[config.mk]
export PLATFORM = asap7
export DESIGN_NAME = uart_baud_gen_flat
export DESIGN_NICKNAME = d
export VERILOG_FILES = /design/src/rtl/uart_baud_gen_if.sv /design/src/rtl/uart_baud_gen.sv /design/src/flat_wrapper.sv
export SDC_FILE = /design/constraint.sdc
export NUM_CORES = 1
export LEC_CHECK = 0
export BUFFER_PORTS_ARGS = -buffer_cell BUFx2_ASAP7_75t_R
export CORE_UTILIZATION = 65
export CORNER = BC
export CTS_CLUSTER_DIAMETER = 8
export DETAILED_ROUTE_END_ITERATION = 16
export PLACE_DENSITY = 0.95
export SYNTH_ARGS = -nofsm -noshare
export SYNTH_HDL_FRONTEND = slang
export SYNTH_SLANG_ARGS = --single-unit
[constraint.sdc]
# times in ps, capacitances in fF
create_clock -name i_clk -period 770 [get_ports i_clk]
set_clock_uncertainty 10 [all_clocks]
set_input_delay 77 -clock i_clk [delete_from_list [all_inputs] [get_ports i_clk]]
set_output_delay 77 -clock i_clk [all_outputs]
set_load 1 [all_outputs]
[src/rtl/uart_baud_gen_if.sv]
// Control and tick bundle between the CSR side (master) and the baud generator (slave).
// The CSR side supplies the divisor and strobes. The generator returns the oversample tick, the baud tick and the phase.
interface uart_baud_gen_if #(
  parameter int DIV_W  = 16,
  parameter int FRAC_W = 4,
  parameter int OSR    = 16
);
  localparam int PH_W = $clog2(OSR);

  logic              i_en;
  logic              i_load;
  logic [DIV_W-1:0]  i_div_int;
  logic [FRAC_W-1:0] i_div_frac;
  logic              o_tick_os;
  logic              o_tick_baud;
  logic [PH_W-1:0]   o_phase;

  modport master (
    output i_en, i_load, i_div_int, i_div_frac,
    input  o_tick_os, o_tick_baud, o_phase
  );

  modport slave (
    input  i_en, i_load, i_div_int, i_div_frac,
    output o_tick_os, o_tick_baud, o_phase
  );
endinterface

[src/rtl/uart_baud_gen.sv]
// Fractional baud-rate tick generator: an oversample tick every div_int(+carry) clocks
// and a baud tick on every OSR-th oversample tick. The divisor is shadowed until a load strobe.
module uart_baud_gen #(
  parameter int DIV_W   = 16,
  parameter int FRAC_W  = 4,
  parameter int OSR     = 16,
  parameter int RST_DIV = 27
) (
  input  logic           i_clk,
  input  logic           i_rst_n,
  uart_baud_gen_if.slave bus
);
  localparam int                PH_W    = $clog2(OSR);
  localparam logic [PH_W-1:0]   PH_LAST = PH_W'(OSR - 1);
  localparam logic [PH_W-1:0]   PH_ONE  = PH_W'(1);
  localparam logic [DIV_W-1:0]  DIV_RST = DIV_W'(RST_DIV);
  localparam logic [DIV_W:0]    CNT_ONE = {{DIV_W{1'b0}}, 1'b1};

  logic [DIV_W-1:0]  div_int_reg,  div_int_next;
  logic [FRAC_W-1:0] div_frac_reg, div_frac_next;
  logic [DIV_W:0]    cnt_reg,      cnt_next;
  logic [FRAC_W-1:0] acc_reg,      acc_next;
  logic              carry_reg,    carry_next;
  logic [PH_W-1:0]   phase_reg,    phase_next;
  logic              tick_os_reg,  tick_os_next;
  logic              tick_baud_reg, tick_baud_next;

  logic [DIV_W:0]    div_eff;
  logic [DIV_W:0]    cnt_last;
  logic [FRAC_W:0]   frac_sum;
  logic              period_done;
  logic              phase_wrap;

  // The counter is one bit wider than the divisor so that a full-scale divisor plus carry still fits.
  always_comb begin
    div_eff     = (div_int_reg == '0) ? CNT_ONE : {1'b0, div_int_reg};
    cnt_last    = div_eff - CNT_ONE + {{DIV_W{1'b0}}, carry_reg};
    period_done = (cnt_reg == cnt_last);
    frac_sum    = {1'b0, acc_reg} + {1'b0, div_frac_reg};
    phase_wrap  = (phase_reg == PH_LAST);
  end

  always_comb begin
    div_int_next   = div_int_reg;
    div_frac_next  = div_frac_reg;
    cnt_next       = cnt_reg;
    acc_next       = acc_reg;
    carry_next     = carry_reg;
    phase_next     = phase_reg;
    tick_os_next   = 1'b0;
    tick_baud_next = 1'b0;

    if (bus.i_load) begin
      div_int_next  = bus.i_div_int;
      div_frac_next = bus.i_div_frac;
      cnt_next      = '0;
      acc_next      = '0;
      carry_next    = 1'b0;
      phase_next    = '0;
    end else if (bus.i_en) begin
      if (period_done) begin
        cnt_next       = '0;
        tick_os_next   = 1'b1;
        // The carry out of the phase accumulator stretches the next period by one clock.
        {carry_next, acc_next} = frac_sum;
        phase_next     = phase_wrap ? '0 : phase_reg + PH_ONE;
        tick_baud_next = phase_wrap;
      end else begin
        cnt_next = cnt_reg + CNT_ONE;
      end
    end
  end

  always_ff @(posedge i_clk) begin
    if (!i_rst_n) begin
      div_int_reg   <= DIV_RST;
      div_frac_reg  <= '0;
      cnt_reg       <= '0;
      acc_reg       <= '0;
      carry_reg     <= 1'b0;
      phase_reg     <= '0;
      tick_os_reg   <= 1'b0;
      tick_baud_reg <= 1'b0;
    end else begin
      div_int_reg   <= div_int_next;
      div_frac_reg  <= div_frac_next;
      cnt_reg       <= cnt_next;
      acc_reg       <= acc_next;
      carry_reg     <= carry_next;
      phase_reg     <= phase_next;
      tick_os_reg   <= tick_os_next;
      tick_baud_reg <= tick_baud_next;
    end
  end

  assign bus.o_tick_os   = tick_os_reg;
  assign bus.o_tick_baud = tick_baud_reg;
  assign bus.o_phase     = phase_reg;
endmodule
[src/flat_wrapper.sv]
// flat-port wrapper written by rule: the top's interface ports become plain ports
module uart_baud_gen_flat 
#(
  parameter int DIV_W   = 16,
  parameter int FRAC_W  = 4,
  parameter int OSR     = 16,
  parameter int RST_DIV = 27
)
  (i_clk, i_rst_n, bus_i_en, bus_i_load, bus_i_div_int, bus_i_div_frac, bus_o_tick_os, bus_o_tick_baud, bus_o_phase);
  uart_baud_gen_if #(.DIV_W(DIV_W), .FRAC_W(FRAC_W), .OSR(OSR)) bus_i ();
  input  logic i_clk;
  input  logic i_rst_n;
  input wire logic [$bits(bus_i.i_en)-1:0] bus_i_en;
  input wire logic [$bits(bus_i.i_load)-1:0] bus_i_load;
  input wire logic [$bits(bus_i.i_div_int)-1:0] bus_i_div_int;
  input wire logic [$bits(bus_i.i_div_frac)-1:0] bus_i_div_frac;
  output wire logic [$bits(bus_i.o_tick_os)-1:0] bus_o_tick_os;
  output wire logic [$bits(bus_i.o_tick_baud)-1:0] bus_o_tick_baud;
  output wire logic [$bits(bus_i.o_phase)-1:0] bus_o_phase;
  assign bus_i.i_en = bus_i_en;
  assign bus_i.i_load = bus_i_load;
  assign bus_i.i_div_int = bus_i_div_int;
  assign bus_i.i_div_frac = bus_i_div_frac;
  assign bus_o_tick_os = bus_i.o_tick_os;
  assign bus_o_tick_baud = bus_i.o_tick_baud;
  assign bus_o_phase = bus_i.o_phase;
  uart_baud_gen #(.DIV_W(DIV_W), .FRAC_W(FRAC_W), .OSR(OSR), .RST_DIV(RST_DIV)) u_core (.i_clk(i_clk), .i_rst_n(i_rst_n), .bus(bus_i));
endmodule
== Word level (Yosys, flattened, before mapping) ==
Cells that the tools add are included.

* Reductions and logical operators: 5
* Multiplexer cells: 4
* $add $sub $neg: 5
* Bitwise logic cells: 3
* Equality and inequality tests: 2

{| class="wikitable"
|+ Operators by type and width
! operator !! count
|-
| adder 17 x 1 -> 17 bit || 1
|-
| adder 17 x 1 -> 17 bit (second input constant) || 1
|-
| equality test 17 bit || 1
|-
| 2-to-1 mux 17 bit || 1
|-
| subtractor 17 x 1 -> 17 bit (second input constant) || 1
|-
| zero test 16 bit || 1
|-
| 2-to-1 mux 16 bit || 1
|-
| adder 4 x 4 -> 5 bit || 1
|-
| adder 4 x 1 -> 4 bit (second input constant) || 1
|-
| equality test 4 bit (second input constant) || 1
|-
| 2-to-1 mux 4 bit || 1
|-
| OR reduction 4 bit || 1
|-
| inverter 1 bit || 3
|-
| OR reduction 3 bit || 1
|-
| AND reduction 2 bit || 1
|-
| OR reduction 2 bit || 1
|-
| 2-to-1 mux 1 bit || 1
|}

* Bits in registers: 48

== Logic depth before layout (Yosys ltp) ==
Gate-level depths: netlist of the first run.

* Depth after elaboration: 7
* Depth in mapped cells: 10
* Depth with buffers taken out: 9

== Worst setup path before layout of the first run ==
Ideal clock, no wire load.

* Path type: input port to flip-flop
* From: input port bus_i_en
* To: register u_core.cnt_reg[16]
* Library setup time: 15.3 ps
* Arrival: 295.3 ps
* Setup slack: 449.4 ps
* Stages: 7
* Cell sequence: INVx1 OR5x1 OR5x1 OR5x1 OR5x1 XOR2x2 AND3x1

{| class="wikitable"
|+ RTL lines
! element !! line !! source
|-
| start, declared || flat_wrapper.sv:13 || <nowiki>input wire logic [$bits(bus_i.i_en)-1:0] bus_i_en;</nowiki>
|-
| end signal, assigned || uart_baud_gen.sv:87 || <nowiki>cnt_reg <= cnt_next;</nowiki>
|-
| end, declared || uart_baud_gen.sv:21 || <nowiki>logic [DIV_W:0] cnt_reg, cnt_next;</nowiki>
|}

== Final worst setup path of the first run ==
* From: register u_core.div_int_reg[3]
* To: register u_core.phase_reg[2], in the netlist u_core.bus.o_phase[2]

* Word-level cells in the longest chain between the ends: 6

{| class="wikitable"
|+ RTL lines
! element !! line !! source
|-
| start, declared || uart_baud_gen.sv:19 || <nowiki>logic [DIV_W-1:0] div_int_reg, div_int_next;</nowiki>
|-
| start signal, assigned || uart_baud_gen.sv:85 || <nowiki>div_int_reg <= div_int_next;</nowiki>
|-
| zero test 16 bit || uart_baud_gen.sv:36 || <nowiki>div_eff = (div_int_reg == '0) ? CNT_ONE : {1'b0, div_int_reg};</nowiki>
|-
| 2-to-1 mux 16 bit (*) || uart_baud_gen.sv:36 ||
|-
| subtractor 17 x 1 -> 17 bit (*) || uart_baud_gen.sv:37 || <nowiki>cnt_last = div_eff - CNT_ONE + {{DIV_W{1'b0}}, carry_reg};</nowiki>
|-
| adder 17 x 1 -> 17 bit (*) || uart_baud_gen.sv:37 ||
|-
| equality test 17 bit (*) || uart_baud_gen.sv:38 || <nowiki>period_done = (cnt_reg == cnt_last);</nowiki>
|-
| AND reduction 2 bit (no source line) (*) || -- ||
|-
| end signal, assigned || uart_baud_gen.sv:90 || <nowiki>phase_reg <= phase_next;</nowiki>
|-
| end, declared || uart_baud_gen.sv:24 || <nowiki>logic [PH_W-1:0] phase_reg, phase_next;</nowiki>
|}

Mark *: on every way between the ends. The rest lies on a longest branch, timed or not.
A chain may end at the register's enable or synchronous reset.

==> impl_metrics.yaml, run 1 <==
status:
  run_status: "completed"
critical_path:
  crit_slowest_cell: "OR5x2"
  critical_path.most_common_cell: "AND4x2"
  worstSetupStartpointType: "flip-flop"
  crit_path_end_kind: "flip-flop"
  path_cells: "AND4x2 -> AND4x2 -> OR3x1 -> XNOR2x2 -> OR5x1 -> OR5x2 -> AO32x1"
  cp.required_ps: 802
  critPathMaxFanout: 23
  reg2reg_depth: 7
  crit_arrival_ps: 371
  critical_path_class: "reg -> reg"
  rr_startpoint: "u_core.div_int_reg[3]"
  crit_start: "u_core.div_int_reg[3]"
  r2r-end: "u_core.bus.o_phase[2]"
  ff2ff_setup_slack_ps: 431
  crit_path_max_incr_delay_ps: 65
clocking:
  path_clk_slew_ps: 30
  cts_setup_buffers: 0
  cts.htree.levels: 2
  cts_buffers: 5
  cts_sinks: 48
  clockBufferDepth: 2
  cts_tree: "done"
  clk_latency_ps: 42
  cts.repair.resized: 0
  cts-root-buf: "BUFx2"
  hold_buffers: 0
min_path:
  hold_path.class: "in -> reg"
  hold_depth: 3
  min_to: "u_core.div_int_reg[0]"
  worstHoldStart: "bus_i_div_int[0]"
synthesis:
  yosys_warnings: 1
  synth_adder_area_share_pct: 1.33
  synth_ff_type: "DFFHQNx1"
  synth_cells: 353
  synth_comb_area_leader: "simple AND/OR/NAND/NOR gates"
  synth_xor_area_share_pct: 12.2
  synth_cell_type_count: 36
  netlist.area_leader.share_pct: 30.5
  syn_avg_cell_area_um2: 0.130
  yosysSeqAreaShare_pct: 30.5
  ys_seq_elements: 48
  syn_nets: 380
  yosys.area_share.simple_pct: 33.2
  synth.cell_area_um2: 45.9
  synthTopCellsByArea: "DFFHQNx1, NAND2x1, XNOR2x2, OA211x2, AND3x1"
  synth_compound_area_share_pct: 15.2
  yosysTopAreaCell: "DFFHQNx1"
  async_flop_share_pct: 0
sta:
  max_freq_mhz: 2950
  fin_crit_ps: 339
  finalSetupTns_ps: 0
  slew_violations: 0
  rsz0062_at_grt: "false"
  hold_viol: 0
  holdWs_ps: 35.7
  final-setup-viol-count: 0
  fin_crit_sh_pct: 44.0
  tightest_slew_ps: 103
  max-slew-margin-rel_pct: 67.7
place:
  hpwl_um: 616
  gp_congestion: 0.576
  io_buffers: 29
  placed_area_um2: 47.8
routing:
  ant_nets: 0
  wl_um: 787
  first_pass_iters: 4
  avgViaCountPerCell: 7.57
  top_layer_used: "M5"
  first_iter_violations: 107
  route.m3.wl_um: 397
  wl_m2_um: 292
  drc: 0
  wl_per_cell_um: 1.85
  m4WireLength_um: 77
  num_vias: 3225
power:
  irDropWorstVdd_v: 0.000936
  p_leak_nw: 31.0
  power.density_nw_per_um2: 3630
finish:
  layout-drive-gt1-share_pct: 38.5
  final_common_cell: "DFFHQNx1"
  diodes: 0
  fill_cells: 356
  utilization_pct: 71.4
  largest_reg_flops: 17
  design_area_um2: 48.4
  area_delta_synth_final_pct: 5.43
  final_nets: 393
  mostFrequentLayoutCells: "DFFHQNx1, NAND2x1, BUFx2, INVx1, AND3x1"
floorplanning:
  core_area_um2: 67.8
  ioPinCount: 30
  dieHeight_um: 10.4
  die_w_um: 10.4
  dieArea_um2: 108
  start_util_pct: 67.7
  placementRows: 30
flow_run:
  drv_cap: 0
global_route:
  grt_first_pass_wirelength_um: 1290
  grt_max_degree: 49
  grt.total_usage_pct: 8.96
  grt_pass1_vias: 2892
  overflow: 0
[cell type report]
cell class,count,area [um^2],area share [%]
Clock buffer,7,0.598,1.24
Inverter,32,1.40,2.89
Multi-Input combinational cell,249,28.4,58.8
Sequential cell,48,14.0,28.9
Tap cell,60,1.75,3.62
Timing Repair Buffer,30,2.20,4.55
[synth_stat cells (5+ instances only)]
cell,number
NAND2x1,40
OR3x1,10
XNOR2x2,20
BUFx2,19
OR4x1,5
AND4x2,16
OR5x1,8
AND4x1,14
OAI21x1,12
AO21x2,5
OA211x2,22
OA21x2,10
XOR2x2,15
AND5x1,11
NOR2x1,6
AND3x1,28
DFFHQNx1,48
INVx1,32
[metrics by stage]
stage	cells	worst slack, ps	total power [mW]
after floorplan	353	449	0.131
after global placement	419	427	0.134
after detailed placement	419	424	0.135
after CTS	426	433	0.176
after global routing	426	422	0.180
final	426	431	0.176
[layer usage]
layer / global-route usage [%] / vias up
M7: 0 / -
M6: 0 / 0
M5: 2.27 / 0
M4: 3.22 / 27
M3: 18.4 / 193
M2: 19.6 / 1719
M1: - / 1286
[critical path: cells and delay by family, from the launching register on]
family	cells	cell delay, ps
xor+xnor	1	26
flops	1	60
compound gates	1	33
simple gates	5	205
[logic make-up after synthesis]
group | count (synthesis)
compound gates | 57
simple gates | 154
buf+inv | 56
fa+ha+maj | 3
flops | 48
xor+xnor | 35
[how the worst max path moves through the flow]
stage	end	slack, ps
floorplan	u_core.cnt_reg[16]	449
global placement	u_core.cnt_reg[16]	427
detailed placement	u_core.cnt_reg[16]	424
CTS	u_core.bus.o_phase[2]	433
global route	u_core.bus.o_phase[2]	422
finish	u_core.bus.o_phase[2]	431
[report_power, final]
group	internal (mW)	total, mW	switching (mW)
clock network	0.0151	0.0442	0.0291
logic	0.0162	0.0305	0.0142
registers	0.0962	0.101	0.00492
total	0.127	0.176	0.0482
No activity file was read; power rests on OpenSTA's default activity.
==> run 2, diff against run 1 <==
- CORE_UTILIZATION: 65 -> 60
- PLACE_DENSITY: 0.95 -> 0.93
- clock period: 770 -> 320 ps (I/O delays scaled with it)
==> run 2 against run 1 <==
Net effect:
- register-to-register slack got worse by 420 ps
- largest cell class unchanged
- fmax grew 9.2%
- sequential power is 140% higher
- clock-buffer cell count is the same
- sequential cell count did not move
- clock power rose to 3.7 times the previous value
- non-clock buffer count is 43 higher
- highest routed layer unchanged
- largest power group unchanged
==> impl_metrics.yaml, run 2 (synthesis gave the netlist of run 1 again) <==
critical_path:
  crit_start: "u_core.div_int_reg[0]"
  cp.required_ps: 353
  rr_startpoint: "u_core.div_int_reg[0]"
  critical_path_class: "reg -> reg"
  crit_path_end_kind: "flip-flop"
  critPathMaxFanout: 17
  reg2reg_depth: 9
  crit_arrival_ps: 344
  worstSetupStartpointType: "flip-flop"
  ff2ff_setup_slack_ps: 9
global_route:
  grt.total_usage_pct: 9.48
  overflow: 0
  grt_max_degree: 49
  grt_first_pass_wirelength_um: 1430
  grt_pass1_vias: 3284
clocking:
  cts-root-buf: "BUFx2"
  cts_buffers: 5
  cts.htree.levels: 2
  cts_tree: "done"
  cts_sinks: 48
  clk_latency_ps: 44
  path_clk_slew_ps: 32
  clockBufferDepth: 2
finish:
  area_delta_synth_final_pct: 14.4
  diodes: 0
  mostFrequentLayoutCells: "BUFx2, DFFHQNx1, NAND2x1, INVx1, AND3x1"
  final_common_cell: "BUFx2"
  layout-drive-gt1-share_pct: 45.1
  largest_reg_flops: 17
  final_nets: 436
  fill_cells: 331
  design_area_um2: 52.5
routing:
  route.m3.wl_um: 459
  first_pass_iters: 3
  ant_nets: 0
  wl_per_cell_um: 1.82
  drc: 0
  wl_m2_um: 300
  first_iter_violations: 81
  num_vias: 3467
  wl_um: 863
  avgViaCountPerCell: 7.31
  m4WireLength_um: 84
sta:
  final-setup-viol-count: 0
  tightest_slew_ps: 105
  hold_viol: 0
  max_freq_mhz: 3220
  fin_crit_ps: 311
  holdWs_ps: 2.11
  fin_crit_sh_pct: 97.0
  slew_violations: 0
  finalSetupTns_ps: 0
  fin_ws_ps: 9.46
  max-slew-margin-rel_pct: 67.1
  rsz0062_at_grt: "false"
floorplanning:
  placementRows: 32
  ioPinCount: 30
  core_area_um2: 75.1
  start_util_pct: 61.1
  dieHeight_um: 10.7
  dieArea_um2: 115
  die_w_um: 10.7
place:
  pre_cts_ws_ps: 8.48
  gp_congestion: 0.605
  placed_area_um2: 49.7
  hpwl_um: 641
  io_buffers: 29
min_path:
  hold_depth: 4
  hold_path.class: "in -> reg"
  worstHoldStart: "bus_i_div_int[0]"
power:
  irDropWorstVdd_v: 0.00328
  finalPower_mw: 0.494
  power.density_nw_per_um2: 9410
  p_leak_nw: 34.9
flow_run:
  drv_cap: 0
status:
  run_status: "completed"
run 2: path summary, 6_finish.rpt:
kind / end
max reg2reg: u_core.cnt_reg[8]
max: u_core.cnt_reg[8]
min: u_core.div_int_reg[0]
min reg2reg: u_core.bus.o_tick_baud
run 2: layout make-up:
cell class                      instances  area (um^2)  share of cell area (%)
Clock buffer                            7         1.04                    1.97
Clock inverter                          1       0.0729                   0.139
Inverter                               32         1.40                    2.67
Multi-Input combinational cell        249         28.4                    54.2
Sequential cell                        48         14.0                    26.7
Tap cell                               64         1.87                    3.56
Timing Repair Buffer                   73         5.67                    10.8
run 2: worst max-delay path, cell delays in order (launching register included):
cell,delay (ps)
DFFHQNx1,52
BUFx3,20
NAND2x1,8
OR4x1,40
OR5x1,36
AND4x1,16
OR5x1,30
OR5x2,49
BUFx3,27
AND4x2,18
run 2: metrics by stage:
stage / instances / util [%]
2_1_floorplan: 353 / -
3_3_place_gp: 443 / 66.1
3_5_place_dp: 443 / 66.1
4_1_cts: 471 / 69.5
5_1_grt: 474 / 69.9
6_report: 474 / 69.9
run 2: repair_timing:
action | 4_1_cts | 5_1_grt
setup buffers | 0 | 3
setup endpoints to repair | 0 | 1
gates resized for setup | 0 | 0
endpoints found under the hold margin | 20 | 0
hold buffers | 20 | 0
run 2: per-layer routing:
metal	track usage [%]	vias up	part of all wire, %
M7	0	-	0
M6	0	0	0
M5	1.75	0	2.1
M4	2.47	21	9.7
M3	20.9	211	53
M2	20.6	1862	35
M1	-	1373	-
run 2: report_power, final:
group          internal, mW  switching [mW]
clock                0.0863          0.0785
sequential            0.232         0.00611
combinational        0.0483          0.0432
total                 0.366           0.128
==> run 3, diff against run 2 <==
- CELL_PAD_IN_SITES_DETAIL_PLACEMENT: not set -> 1
- CELL_PAD_IN_SITES_GLOBAL_PLACEMENT: not set -> 2
- CORE_UTILIZATION: 60 -> 40
==> run 3 against run 2 <==
Net effect:
- power rose by 3.5%
- clock-buffer cell count unchanged
- cell count is 2.1% higher
- die area rose by 40%
- combinational power down 0.8%
- sequential power about the same
- critical path type unchanged
- critical endpoint is now u_core.cnt_reg[15]
==> impl_metrics.yaml, run 3 (synthesis gave the netlist of run 1 again) <==
status:
  run_status: "completed"
finish:
  diodes: 0
  mostFrequentLayoutCells: "BUFx2, DFFHQNx1, NAND2x1, INVx1, AND3x1"
  layout-drive-gt1-share_pct: 44.6
  area_delta_synth_final_pct: 14.9
  final_nets: 432
  fill_cells: 753
  largest_reg_flops: 17
  final_common_cell: "BUFx2"
global_route:
  overflow: 0
  grt.total_usage_pct: 7.42
  grt_pass1_vias: 3319
  grt_max_degree: 49
  grt_first_pass_wirelength_um: 1590
routing:
  wl_um: 966
  route.m3.wl_um: 518
  avgViaCountPerCell: 7.02
  top_layer_used: "M5"
  num_vias: 3396
  wl_per_cell_um: 2.00
  m4WireLength_um: 52
  ant_nets: 0
  first_pass_iters: 4
  drc: 0
  wl_m2_um: 382
  first_iter_violations: 87
clocking:
  cts.htree.levels: 2
  clockBufferDepth: 2
  cts_buffers: 5
  cts_setup_buffers: 0
  cts_tree: "done"
  path_clk_slew_ps: 21
  cts_sinks: 48
  clk_latency_ps: 44
  cts-root-buf: "BUFx4"
floorplanning:
  placementRows: 39
  dieArea_um2: 162
  dieHeight_um: 12.7
  die_w_um: 12.7
  core_area_um2: 112
  ioPinCount: 30
  start_util_pct: 41.0
min_path:
  hold_depth: 4
  hold_path.class: "in -> reg"
power:
  irDropWorstVdd_v: 0.00264
  power.density_nw_per_um2: 9690
  p_leak_nw: 34.7
sta:
  rsz0062_at_grt: "false"
  holdWs_ps: 0.806
  fin_crit_ps: 310
  finalSetupTns_ps: 0
  tightest_slew_ps: 110
  max_freq_mhz: 3230
  slew_violations: 0
  max-slew-margin-rel_pct: 65.8
  hold_viol: 0
  final-setup-viol-count: 0
  fin_crit_sh_pct: 96.8
critical_path:
  critical_path_buf_inv_count: 1
  crit_arrival_ps: 344
  path_cells: "AND4x1 -> AND4x2 -> OR3x1 -> XNOR2x2 -> OR5x1 -> OR5x2 -> BUFx6f -> AND4x2"
  crit_cells: 8
  crit_path_end_kind: "flip-flop"
  path_delay_family: "simple AND/OR/NAND/NOR gates"
  critical_path.most_common_cell: "AND4x2"
  crit_path_max_incr_delay_ps: 57
  critical_path_class: "reg -> reg"
  worstSetupStartpointType: "flip-flop"
  cp.required_ps: 354
  reg2reg_depth: 8
  crit_slowest_cell: "DFFHQNx1"
  critPathMaxFanout: 17
place:
  gp_congestion: 0.586
  hpwl_um: 716
  io_buffers: 29
flow_run:
  drv_cap: 0
==> run 3: metal layers <==
layer / up-vias / track usage [%]
M2: 1902 / 16.1
M5: 0 / 1.31
M7: - / 0
M3: 114 / 16.7
M1: 1365 / -
M6: 0 / 0
M4: 15 / 1.56
==> run 3: what timing repair did <==
action	in CTS	in global routing
hold buffers	20	1
setup endpoints to repair	0	0
resized for setup	0	0
hold endpoints to repair	20	1
==> run 3: cell type report <==
class	instances	area, um^2	share of cell area, %
timing repair buffer	69	5.37	10.2
tap	78	2.27	4.31
multi-input combinational	249	28.4	53.9
clock inverter	1	0.0729	0.138
clock buffer	7	1.18	2.24
inverter	32	1.40	2.65
sequential	48	14.0	26.5
==> run 3: worst paths after layout <==
| path | startpoint | slack (ps) | end |
|---|---|---|---|
| max | u_core.div_int_reg[0] | 10 | u_core.cnt_reg[15] |
| min | bus_i_div_int[4] | 0.8 | u_core.div_int_reg[4] |
| max reg2reg | u_core.div_int_reg[0] | 10 | u_core.cnt_reg[15] |
| min reg2reg | u_core.bus.o_phase[3] | 37 | u_core.bus.o_tick_baud |
==> run 3: metrics by stage <==
stage               total power [mW]  setup WS [ps]  util, %  instance area (um^2)  std cells
floorplan                      0.316           20.8        -                  45.9        353
global placement               0.331           18.6     44.6                  50.0        455
detailed placement             0.332           15.0     44.6                  50.0        455
CTS                            0.512           15.0     47.0                  52.7        483
global route                   0.523           4.30     47.1                  52.7        484
finish                         0.511           10.1     47.1                  52.7        484
==> run 3: power by group <==
| part | switching (mW) | internal (mW) | total, mW |
|---|---|---|---|
| Clock | 0.0802 | 0.102 | 0.182 |
| Sequential | 0.00693 | 0.231 | 0.238 |
| Combinational | 0.0430 | 0.0478 | 0.0909 |
==> run 3: tightest hold or removal path, delay by kind of cell <==
kind / cells / cell delay (ps)
buffers and inverters: 2 / 23
AND/OR/NAND/NOR: 1 / 5
AO/OA/AOI/OAI: 1 / 8
